===== src/rtl/nibble_serial_adder.sv =====
// nibble_serial_adder: WIDTH-bit adder (WIDTH = 4*NIBBLES) built around a single 4-bit
// carry-lookahead slice, one nibble per clock with the carry registered between nibbles.
// Operands arrive on a valid/ready handshake. The result leaves on a valid/ready handshake
// NIBBLES clocks after acceptance.
// Optional build macro: NIBBLE_SERIAL_ADDER_OVF_EN adds the signed-overflow output ovf.
module nibble_serial_adder #(
  parameter int unsigned NIBBLES = 4
) (
  input  logic                 clk,
  input  logic                 rst_n,
  input  logic                 in_valid,
  output logic                 in_ready,
  input  logic [4*NIBBLES-1:0] a,
  input  logic [4*NIBBLES-1:0] b,
  input  logic                 c_in,
  output logic                 out_valid,
  input  logic                 out_ready,
  output logic [4*NIBBLES-1:0] sum,
  output logic                 c_out,
  output logic                 busy
`ifdef NIBBLE_SERIAL_ADDER_OVF_EN
  ,
  output logic                 ovf
`endif
);

  localparam int unsigned Width = 4 * NIBBLES;
  localparam int unsigned IdxW  = $clog2(NIBBLES);
  localparam logic [IdxW-1:0] LastIdx = IdxW'(NIBBLES - 1);

  typedef enum logic [1:0] {StIdle, StAdd, StDone} state_e;

  state_e            state_q, state_d;
  logic [Width-1:0]  a_q, a_d;
  logic [Width-1:0]  b_q, b_d;
  logic [Width-1:0]  sum_q, sum_d;
  logic [IdxW-1:0]   idx_q, idx_d;
  logic              carry_q, carry_d;
  logic              cout_q, cout_d;
`ifdef NIBBLE_SERIAL_ADDER_OVF_EN
  logic              ovf_q, ovf_d;
`endif

  logic              accept;
  logic              last_nibble;
  logic [3:0]        slice_a, slice_b, slice_sum;
  logic [3:0]        slice_g, slice_p;
  logic [4:0]        slice_c;

  assign accept      = in_valid && (state_q == StIdle);
  assign last_nibble = (idx_q == LastIdx);

  // State register.
  always_ff @(posedge clk or negedge rst_n) begin
    if (!rst_n) begin
      state_q <= StIdle;
    end else begin
      state_q <= state_d;
    end
  end

  // Next-state logic: one ADD cycle per nibble, then hold in DONE until the consumer takes it.
  always_comb begin
    state_d = state_q;
    unique case (state_q)
      StIdle:  if (accept) state_d = StAdd;
      StAdd:   if (last_nibble) state_d = StDone;
      StDone:  if (out_ready) state_d = StIdle;
      default: state_d = StIdle;
    endcase
  end

  // Handshake and status outputs decoded from the state.
  always_comb begin
    in_ready  = (state_q == StIdle);
    out_valid = (state_q == StDone);
    busy      = (state_q != StIdle);
    sum       = sum_q;
    c_out     = cout_q;
`ifdef NIBBLE_SERIAL_ADDER_OVF_EN
    ovf       = ovf_q;
`endif
  end

  // Select the current nibble of each latched operand.
  always_comb begin
    slice_a = 4'h0;
    slice_b = 4'h0;
    for (int i = 0; i < int'(NIBBLES); i++) begin
      if (idx_q == IdxW'(i)) begin
        slice_a = a_q[4*i +: 4];
        slice_b = b_q[4*i +: 4];
      end
    end
  end

  // 4-bit carry-lookahead slice: every carry is a flat sum of generate/propagate products.
  always_comb begin
    slice_g    = slice_a & slice_b;
    slice_p    = slice_a ^ slice_b;
    slice_c[0] = carry_q;
    slice_c[1] = slice_g[0] | (slice_p[0] & carry_q);
    slice_c[2] = slice_g[1] | (slice_p[1] & slice_g[0]) | (slice_p[1] & slice_p[0] & carry_q);
    slice_c[3] = slice_g[2] | (slice_p[2] & slice_g[1]) | (slice_p[2] & slice_p[1] & slice_g[0])
               | (slice_p[2] & slice_p[1] & slice_p[0] & carry_q);
    slice_c[4] = slice_g[3] | (slice_p[3] & slice_g[2]) | (slice_p[3] & slice_p[2] & slice_g[1])
               | (slice_p[3] & slice_p[2] & slice_p[1] & slice_g[0])
               | (slice_p[3] & slice_p[2] & slice_p[1] & slice_p[0] & carry_q);
    slice_sum  = slice_p ^ slice_c[3:0];
  end

  // Datapath next state: latch operands on accept, fold one nibble per ADD cycle.
  always_comb begin
    a_d     = a_q;
    b_d     = b_q;
    sum_d   = sum_q;
    idx_d   = idx_q;
    carry_d = carry_q;
    cout_d  = cout_q;
`ifdef NIBBLE_SERIAL_ADDER_OVF_EN
    ovf_d   = ovf_q;
`endif
    unique case (state_q)
      StIdle: begin
        if (accept) begin
          a_d     = a;
          b_d     = b;
          carry_d = c_in;
          idx_d   = '0;
        end
      end
      StAdd: begin
        for (int i = 0; i < int'(NIBBLES); i++) begin
          if (idx_q == IdxW'(i)) begin
            sum_d[4*i +: 4] = slice_sum;
          end
        end
        carry_d = slice_c[4];
        if (last_nibble) begin
          idx_d  = '0;
          cout_d = slice_c[4];
`ifdef NIBBLE_SERIAL_ADDER_OVF_EN
          // Top bit of the result is bit 3 of the final slice sum.
          ovf_d  = (a_q[Width-1] == b_q[Width-1]) && (slice_sum[3] != a_q[Width-1]);
`endif
        end else begin
          idx_d = idx_q + 1'b1;
        end
      end
      default: ;
    endcase
  end

  // Datapath registers; reset clears everything so an aborted operation leaves no result.
  always_ff @(posedge clk or negedge rst_n) begin
    if (!rst_n) begin
      a_q     <= '0;
      b_q     <= '0;
      sum_q   <= '0;
      idx_q   <= '0;
      carry_q <= 1'b0;
      cout_q  <= 1'b0;
`ifdef NIBBLE_SERIAL_ADDER_OVF_EN
      ovf_q   <= 1'b0;
`endif
    end else begin
      a_q     <= a_d;
      b_q     <= b_d;
      sum_q   <= sum_d;
      idx_q   <= idx_d;
      carry_q <= carry_d;
      cout_q  <= cout_d;
`ifdef NIBBLE_SERIAL_ADDER_OVF_EN
      ovf_q   <= ovf_d;
`endif
    end
  end

endmodule


===== config.mk =====
export PLATFORM = ihp-sg13g2
export DESIGN_NAME = nibble_serial_adder
export DESIGN_NICKNAME = d
export VERILOG_FILES = /design/src/rtl/nibble_serial_adder.sv
export SDC_FILE = /design/constraint.sdc
export NUM_CORES = 1
export LEC_CHECK = 0
export BUFFER_PORTS_ARGS = -buffer_cell sg13g2_buf_2
export CAP_MARGIN = 20
export CORE_ASPECT_RATIO = 0.75
export CORE_UTILIZATION = 50
export CTS_CLUSTER_DIAMETER = 150
export CTS_CLUSTER_SIZE = 6
export DETAILED_ROUTE_END_ITERATION = 8
export PLACE_DENSITY = 0.8
export SLEW_MARGIN = 20
export SYNTH_ARGS = -nofsm -noshare
export SYNTH_HDL_FRONTEND = slang
export SYNTH_SLANG_ARGS = --single-unit
export TNS_END_PERCENT = 50

===== constraint.sdc =====
create_clock -name clk -period 1.45 [get_ports clk]
set_input_delay 0.145 -clock clk [delete_from_list [all_inputs] [get_ports clk]]
set_output_delay 0.145 -clock clk [all_outputs]
set_load 0.01 [all_outputs]

==> flow_summary_export.csv, run 1 <==
group,metric,value,unit
status,status,"completed",
layout,syn_to_final_growth,15.1,%
critical_path,cp_cell_sequence,"mux4_1 -> o21ai_1 -> buf_2 -> buf_1 -> nand3_1 -> nand4_1 -> nand4_1",
synth,syn_inst,210,
critical_path,end_kind,"flip-flop",
detailed_routing,drt_iter0_drc,89,
timing,fin_skew,0.00478,ns
flow_run,maxCapViolations,0,
synth,yosys_warnings,1,
floorplan,ios,57,
synth,synthMuxAreaShare,0.217,
clock_network,cts_buffer_depth,2,
timing,slew_headroom,0.877,
detailed_routing,final_antenna_net_count,0,
layout,antenna_cells,0,
clock_network,clock-sinks,54,
critical_path,cp.arrival,1.43,ns
floorplan,die_h,119,um
place,placed_area,5320,um2
timing,whs,0.0969,ns
synth,synthSimpleGateAreaFrac,0.138,
timing,finalSetupViolCount,0,
layout,multi_input_area,1930,um2
synth,ys_seq_area_frac,0.556,
synth,synth_comb_area_leader,"multiplexers",
critical_path,path_buf_inv,2,
place,port_buffers,56,
timing,final.setup.tns,0,ns
clock_network,path_clk_slew,0.05,ns
synth,synth-compound-area-share,0.0335,
critical_path,cp_max_fo,4,
clock_network,cts_hold_buf,0,
detailed_routing,routedWlPerCell,27.6,um
critical_path,crit_top_cell,"nand4_1",
critical_path,crit_required,1.55,ns
floorplan,initial_utilization,0.534,
global_route,grtUsageTotal,0.0657,
critical_path,worst_path_largest_cell_delay,0.29,ns
synth,synthXorXnorAreaFrac,0.0183,
timing,rsz0062_at_grt,"no",
synth,syn_area,4760,um2
floorplan,core,8920,um2
synth,syn_nets,247,
floorplan,tap_cells,0,
timing,max_freq,752,MHz
place,dp_hpwl,6.43,mm
floorplan,num_rows,21,
clock_network,cts_buffers,9,
global_route,grt_pass1_wl,12.9,mm
global_route,grt_max_degree,9,
floorplan,dieArea,17600,um2
global_route,gr-total-overflow,0,
synth,synth_seq_cells,54,
layout,fillers,464,
place,place_congestion,0.496,
detailed_routing,viasPerCell,6.24,
clock_network,clock_latency,0.24,ns
critical_path,start_kind,"flip-flop",
synth,avgSynthCellArea,22.7,um2
timing,layout_worst_path_cycle_share,0.917,
layout,most-common-layout-cells,"60 x buf_2, 52 x dfrbpq_1, 40 x mux2_1",
detailed_routing,vias,1823,
timing,slew_viol_final,0,
min_path,hold_path_class,"in2reg",
timing,drv_fanout,0,
layout,final_common_cell,"buf_2",
timing,finalWorstPathRequiredPeriod,1.33,ns
layout,post_route_cells_drive_above_1_share,0.260,
critical_path,path_delay_family,"simple AND/OR/NAND/NOR gates",
detailed_routing,wirelength,8.07,mm
critical_path,crit_type,"reg2reg",
detailed_routing,route.detailed.drc,0,
clock_network,tritoncts,"done",
timing,tightest_slew,0.309,ns
layout,nets,329,
clock_network,htreeDepth,3,
synth,ys_types,26,
critical_path,cp_slowest_cell,"mux4_1",
layout,stdcell_area,5480,um2
timing,hold_viol,0,
global_route,antenna_found_initial,0,
floorplan,die_w,148,um
global_route,grt_pass1_vias,1979,
detailed_routing,drt_pass1_iterations,4,
layout,final-seq-area,2650,um2
clock_network,root_buffer,"buf_4",
## path summary, 6_finish.rpt
check | slack, ns | from | depth (start not counted) | end
max | 0.12 | idx_q[1] | 7 | sum[3]
min | 0.1 | a[9] | 2 | a_q[9]
max reg2reg | 0.12 | idx_q[1] | 7 | sum[3]
min reg2reg | 0.29 | c_out | 2 | c_out
max in group asynchronous | 0.86 | rst_n | 3 | c_out
min in group asynchronous | 0.13 | rst_n | 1 | b_q[11]
## kinds of logic after synthesis
| group | after synthesis |
|---|---|
| AND/OR/NAND/NOR | 72 |
| buffers and inverters | 13 |
| XOR/XNOR | 6 |
| AO/OA/AOI/OAI | 17 |
| multiplexers | 48 |
| flip-flops | 54 |
## area by class of cell
cell class / instances / area share
repair buffers: 80 / 0.134
inverters: 4 / 0.00397
flip-flops and latches: 54 / 0.483
clock buffers: 9 / 0.0238
clock inverters: 2 / 0.00199
multi-input cells: 143 / 0.353
## timing repair
| action | 4_1_cts | 5_1_grt |
|---|---|---|
| setup buffers | 0 | 1 |
| endpoints found under the setup margin | 0 | 15 |
| gates resized for setup | 0 | 3 |
## per-stage QoR
step / util / setup WS [ns] / std cells
floorplan: - / 0.213 / 210
global placement: 0.597 / 0.0844 / 280
detailed placement: 0.597 / 0.0727 / 280
CTS: 0.613 / 0.0534 / 291
global route: 0.615 / 0.0232 / 292
finish: 0.615 / 0.121 / 292
## cell usage after synthesis
master	number	area, um2
and3_1	1	12.7
mux2_1	40	726
buf_4	1	14.5
xnor2_1	5	72.6
o21ai_1	11	99.8
xor2_1	1	14.5
nor2b_1	1	9.07
inv_1	4	21.8
or4_1	4	58.1
or3_1	1	12.7
nand2_1	21	152
dfrbpq_1	54	2650
mux4_1	8	305
and2_1	2	18.1
buf_16	1	45.4
nor2_1	7	50.8
buf_8	3	70.8
nand2b_1	5	45.4
buf_1	4	29.0
a21oi_1	4	36.3
a21o_1	1	12.7
a22oi_1	1	10.8
or2_1	4	36.3
nor3_1	5	45.4
nand3_1	8	72.6
nand4_1	13	142
## worst register-to-register path, stage delays in order (launching register included)
cell	delay, ns
dfrbpq_2	0.24
mux4_1	0.29
o21ai_1	0.11
buf_2	0.12
buf_1	0.09
nand3_1	0.16
nand4_1	0.08
nand4_1	0.10
## registers in the layout, summed over array words and instances (netlist names)
signal / cells
a_q: 16
b_q: 16
c_out: 1
carry_q: 1
idx_q: 2
state_q: 2
sum: 16
## metal layers
layer,up-vias,global-route usage,wire [um],part of all wire
Metal5,-,0,80,0.0099
Metal3,22,0.119,4000,0.50
Metal1,980,-,-,-
Metal2,816,0.147,3880,0.48
Metal4,5,0.000795,104,0.013
Power of run 1 is not shown: default switching activity piles up to over one toggle a cycle in this logic, so the estimate is an artifact.
==> run 2, diff against run 1 <==
--- a/config.mk
+++ b/config.mk
@@ -8,6 +8,7 @@
 export BUFFER_PORTS_ARGS = -buffer_cell sg13g2_buf_2
 export CAP_MARGIN = 20
 export CORE_ASPECT_RATIO = 0.75
+export CORE_MARGIN = 24
 export CORE_UTILIZATION = 50
 export CTS_CLUSTER_DIAMETER = 150
 export CTS_CLUSTER_SIZE = 6
==> flow_summary_export.csv, run 2 (synthesized netlist as in run 1, its figures left out) <==
group,metric,value,unit
status,status,"completed",
timing,hold_viol,0,
min_path,holdPathEnd,"a_q[3]",
critical_path,start_kind,"flip-flop",
critical_path,worstRegToRegCells,8,
global_route,grtUsageTotal,0.0574,
detailed_routing,drt_pass1_iterations,4,
timing,finalSetupViolCount,0,
detailed_routing,viasPerCell,6.23,
clock_network,clock_latency,0.24,ns
timing,rsz0062_at_grt,"no",
timing,slew_headroom,0.868,
clock_network,tritoncts,"done",
timing,final.setup.tns,0,ns
timing,fin_skew,0.00397,ns
detailed_routing,final_antenna_net_count,0,
critical_path,cp_cell_sequence,"buf_8 -> mux4_1 -> nand2_1 -> buf_1 -> nand3_1 -> buf_4 -> nand4_1 -> nand4_1",
global_route,gr-total-overflow,0,
global_route,antenna_found_initial,0,
floorplan,tap_cells,0,
detailed_routing,route.detailed.drc,0,
critical_path,cp.arrival,1.46,ns
clock_network,clock-sinks,54,
clock_network,htreeDepth,3,
detailed_routing,wl_metal4,191,um
timing,tightest_slew,0.332,ns
critical_path,worst_path_largest_cell_delay,0.26,ns
clock_network,root_buffer,"buf_4",
global_route,grt_max_degree,9,
critical_path,cp_max_fo,7,
floorplan,core,8920,um2
min_path,hold_path_class,"in2reg",
critical_path,r2r-end,"sum[3]",
floorplan,num_rows,21,
min_path,hp-start,"a[3]",
floorplan,initial_utilization,0.534,
detailed_routing,routed-wl-metal3,4.12,mm
critical_path,crit_required,1.55,ns
layout,syn_to_final_growth,14.7,%
detailed_routing,vias,1825,
min_path,hold_depth,2,
critical_path,crit_top_cell,"nand4_1",
timing,drv_fanout,0,
clock_network,cts_buffers,9,
critical_path,r2r_start,"idx_q[0]",
layout,most-common-layout-cells,"59 x buf_2, 54 x dfrbpq_1, 40 x mux2_1",
detailed_routing,metal2_length,4.31,mm
layout,post_route_cells_drive_above_1_share,0.239,
flow_run,maxCapViolations,0,
place,placed_area,5300,um2
place,place_congestion,0.516,
critical_path,crit_type,"reg2reg",
layout,fin_util,0.612,
clock_network,path_clk_slew,0.05,ns
detailed_routing,drt_iter0_drc,121,
floorplan,ios,57,
detailed_routing,routedWlPerCell,29.4,um
global_route,grt_pass1_wl,13.4,mm
clock_network,cts_buffer_depth,2,
clock_network,cts_hold_buf,0,
place,dp_hpwl,7.10,mm
timing,slew_viol_final,0,
timing,layout_worst_path_cycle_share,0.933,
floorplan,die_w,161,um
layout,final_common_cell,"buf_2",
layout,antenna_cells,0,
critical_path,reg2reg_slack,0.1,ns
global_route,grt_pass1_vias,1993,
detailed_routing,wirelength,8.62,mm
critical_path,cp_slowest_cell,"dfrbpq_1",
critical_path,end_kind,"flip-flop",
timing,max_freq,739,MHz
layout,stdcell_area,5460,um2
layout,nets,330,
timing,finalWorstPathRequiredPeriod,1.35,ns
place,port_buffers,56,
floorplan,die_h,132,um
floorplan,dieArea,21300,um2
run 2: cell count changes in the layout (fill, tap and decap cells not counted), sizes merged:
cell and change:
buf +1
run 2: stage by stage:
| stage | setup WS, ns | hold WS (ns) | std cells |
|---|---|---|---|
| 3_5_place_dp | 0.0640 | 0.280 | 281 |
| 2_1_floorplan | 0.213 | 0.242 | 210 |
| 3_3_place_gp | 0.128 | 0.273 | 281 |
| 4_1_cts | 0.0524 | 0.0789 | 292 |
| 6_report | 0.0974 | 0.0935 | 293 |
| 5_1_grt | 0.00966 | 0.0591 | 293 |
run 2: worst max-delay path, delay by kind of cell (launching register included):
| kind | cells | cell delay, ns |
|---|---|---|
| DFF | 1 | 0.26 |
| muxes | 1 | 0.26 |
| buffers and inverters | 3 | 0.37 |
| and+or+nand+nor | 4 | 0.33 |
run 2: per-layer routing:
layer	GRT usage	part of all wire
Metal5	0	0
Metal4	0	0.022
Metal3	0.101	0.48
Metal2	0.132	0.50
run 2: how the worst max path moves through the flow:
stage | startpoint | endpoint | slack, ns | cells past startpoint
6_report | idx_q[0] | sum[3] | 0.1 | 8
5_1_grt | idx_q[0] | sum[2] | 0.01 | 6
4_1_cts | idx_q[1] | sum[3] | 0.05 | 7
3_5_place_dp | idx_q[1] | sum[3] | 0.06 | 7
3_3_place_gp | idx_q[1] | sum[3] | 0.13 | 7
2_1_floorplan | idx_q[1] | sum[10] | 0.21 | 7
run 2: cell type report:
| class | instances | area [um2] |
|---|---|---|
| Multi-Input combinational cell | 143 | 1930 |
| Fill cell | 446 | 3460 |
| Clock buffer | 9 | 131 |
| Sequential cell | 54 | 2650 |
| Clock inverter | 2 | 10.9 |
| Inverter | 4 | 21.8 |
| Timing Repair Buffer | 81 | 719 |
run 2: repair_timing:
action | in CTS | in global routing
setup buffers | 0 | 1
gates resized for setup | 0 | 1
setup endpoints to repair | 0 | 10
Power of run 2 is left out for the same reason.
==> run 3, diff against run 2 <==
--- a/config.mk
+++ b/config.mk
@@ -14,6 +14,7 @@
 export CTS_CLUSTER_SIZE = 6
 export DETAILED_ROUTE_END_ITERATION = 8
 export PLACE_DENSITY = 0.8
+export SETUP_SLACK_MARGIN = 0.15
 export SLEW_MARGIN = 20
 export SYNTH_ARGS = -nofsm -noshare
 export SYNTH_HDL_FRONTEND = slang
==> flow_summary_export.csv, run 3 (synthesized netlist as in run 1, its figures left out) <==
group,metric,value,unit
clock_network,htreeDepth,3,
timing,layout_worst_path_cycle_share,0.855,
clock_network,cts_buffers,9,
timing,max_freq,807,MHz
detailed_routing,vias,1857,
floorplan,tap_cells,0,
critical_path,cp_max_fo,4,
critical_path,cp.arrival,1.34,ns
place,place_ws,0.0640,ns
timing,slew_headroom,0.904,
critical_path,crit_required,1.56,ns
floorplan,core,8920,um2
floorplan,ios,57,
clock_network,clock-sinks,54,
critical_path,crit_type,"reg2reg",
floorplan,dieArea,21300,um2
detailed_routing,wirelength,8.76,mm
timing,fin_skew,0.00443,ns
clock_network,tritoncts,"done",
timing,fin_ws,0.210,ns
global_route,gr-total-overflow,0,
detailed_routing,viasPerCell,6.15,
floorplan,die_w,161,um
layout,most-common-layout-cells,"65 x buf_2, 52 x dfrbpq_1, 40 x mux2_1",
global_route,antenna_found_initial,0,
detailed_routing,routed-wl-metal3,4.13,mm
global_route,grt_pass1_vias,1992,
clock_network,cts_hold_buf,0,
detailed_routing,routedWlPerCell,29.0,um
detailed_routing,drt_iter0_drc,110,
status,status,"completed",
clock_network,cts_buffer_depth,2,
timing,finalWorstPathRequiredPeriod,1.24,ns
critical_path,worstRegToRegCells,7,
global_route,grt_use_metal2,0.132,
timing,rsz0062_at_grt,"yes",
layout,post_route_cells_drive_above_1_share,0.275,
timing,final.setup.tns,0,ns
global_route,busiest_layer,"Metal2",
layout,final_common_cell,"buf_2",
critical_path,reg2reg_slack,0.21,ns
place,dp_hpwl,7.10,mm
detailed_routing,wl_metal4,226,um
layout,antenna_cells,0,
place,place_congestion,0.516,
floorplan,die_h,132,um
timing,finalSetupViolCount,0,
timing,drv_fanout,0,
critical_path,end_kind,"flip-flop",
critical_path,endpoint,"sum[3]",
detailed_routing,drt_pass1_iterations,4,
global_route,use_metal3,0.101,
global_route,use_metal4,0,
detailed_routing,final_antenna_net_count,0,
layout,nets,339,
min_path,hold_path_class,"in2reg",
floorplan,initial_utilization,0.534,
flow_run,maxCapViolations,0,
timing,hold_viol,0,
clock_network,clock_latency,0.24,ns
critical_path,r2r_start,"idx_q[1]",
critical_path,start_kind,"flip-flop",
clock_network,path_clk_slew,0.05,ns
critical_path,worstSetupStartpoint,"idx_q[1]",
critical_path,r2r-end,"sum[3]",
detailed_routing,route.detailed.drc,0,
clock_network,root_buffer,"buf_4",
place,port_buffers,56,
timing,tightest_slew,0.241,ns
global_route,grt_pass1_wl,13.4,mm
layout,syn_to_final_growth,16.7,%
global_route,grt_max_degree,9,
timing,slew_viol_final,0,
floorplan,num_rows,21,
global_route,grtUsageTotal,0.0574,
detailed_routing,metal2_length,4.40,mm
==> run 3: cell types whose count changed in the layout (fill, tap and decap cells not counted) <==
cell / change
a21o_1: -1
a21o_2: +1
and3_1: -1
and3_2: +1
buf_1: +3
buf_2: +6
dfrbpq_1: -2
dfrbpq_2: +2
nor2_1: -3
nor2_2: +3
==> run 3: area by class of cell <==
class,count,area [um2]
clock buffer,9,131
clock inverter,2,10.9
fill,440,3360
inverter,4,21.8
multi-input combinational,143,1950
sequential,54,2650
timing repair buffer,90,795
==> run 3: metrics by stage <==
step	std cells	utilization	hold slack, ns	instance area [um2]
2_1_floorplan	210	-	0.242	4760
3_3_place_gp	281	0.595	0.273	5300
3_5_place_dp	281	0.595	0.280	5300
4_1_cts	292	0.611	0.0789	5450
5_1_grt	302	0.623	0.0591	5550
6_report	302	0.623	0.0922	5550
==> run 3: worst min path at each step <==
stage	from	to	slack [ns]	depth (start not counted)
2_1_floorplan	rst_n	a_q[0]	0.24	0
3_3_place_gp	c_out	c_out	0.27	2
3_5_place_dp	c_out	c_out	0.28	2
4_1_cts	a[3]	a_q[3]	0.08	2
5_1_grt	b[4]	b_q[4]	0.06	2
6_report	a[3]	a_q[3]	0.09	2
==> run 3: repair_timing <==
item	4_1_cts	5_1_grt
setup buffers	0	10
setup endpoints to repair	12	15
pin swaps	1	4
resized for setup	4	9
hold endpoints to repair	0	0
==> run 3: worst max-delay path: stages, from the launching register on <==
cell and delay [ns]:
dfrbpq_2 0.23, mux4_1 0.27, o21ai_1 0.16, buf_2 0.13
nand3_1 0.09, buf_4 0.10, nand4_1 0.04, nand4_1 0.10
==> run 3: layer usage <==
layer / up-vias / share of wire
Metal1: 995 / -
Metal2: 825 / 0.50
Metal3: 37 / 0.47
Metal5: - / 0
Metal4: 0 / 0.026
Power of run 3 is left out for the same reason.
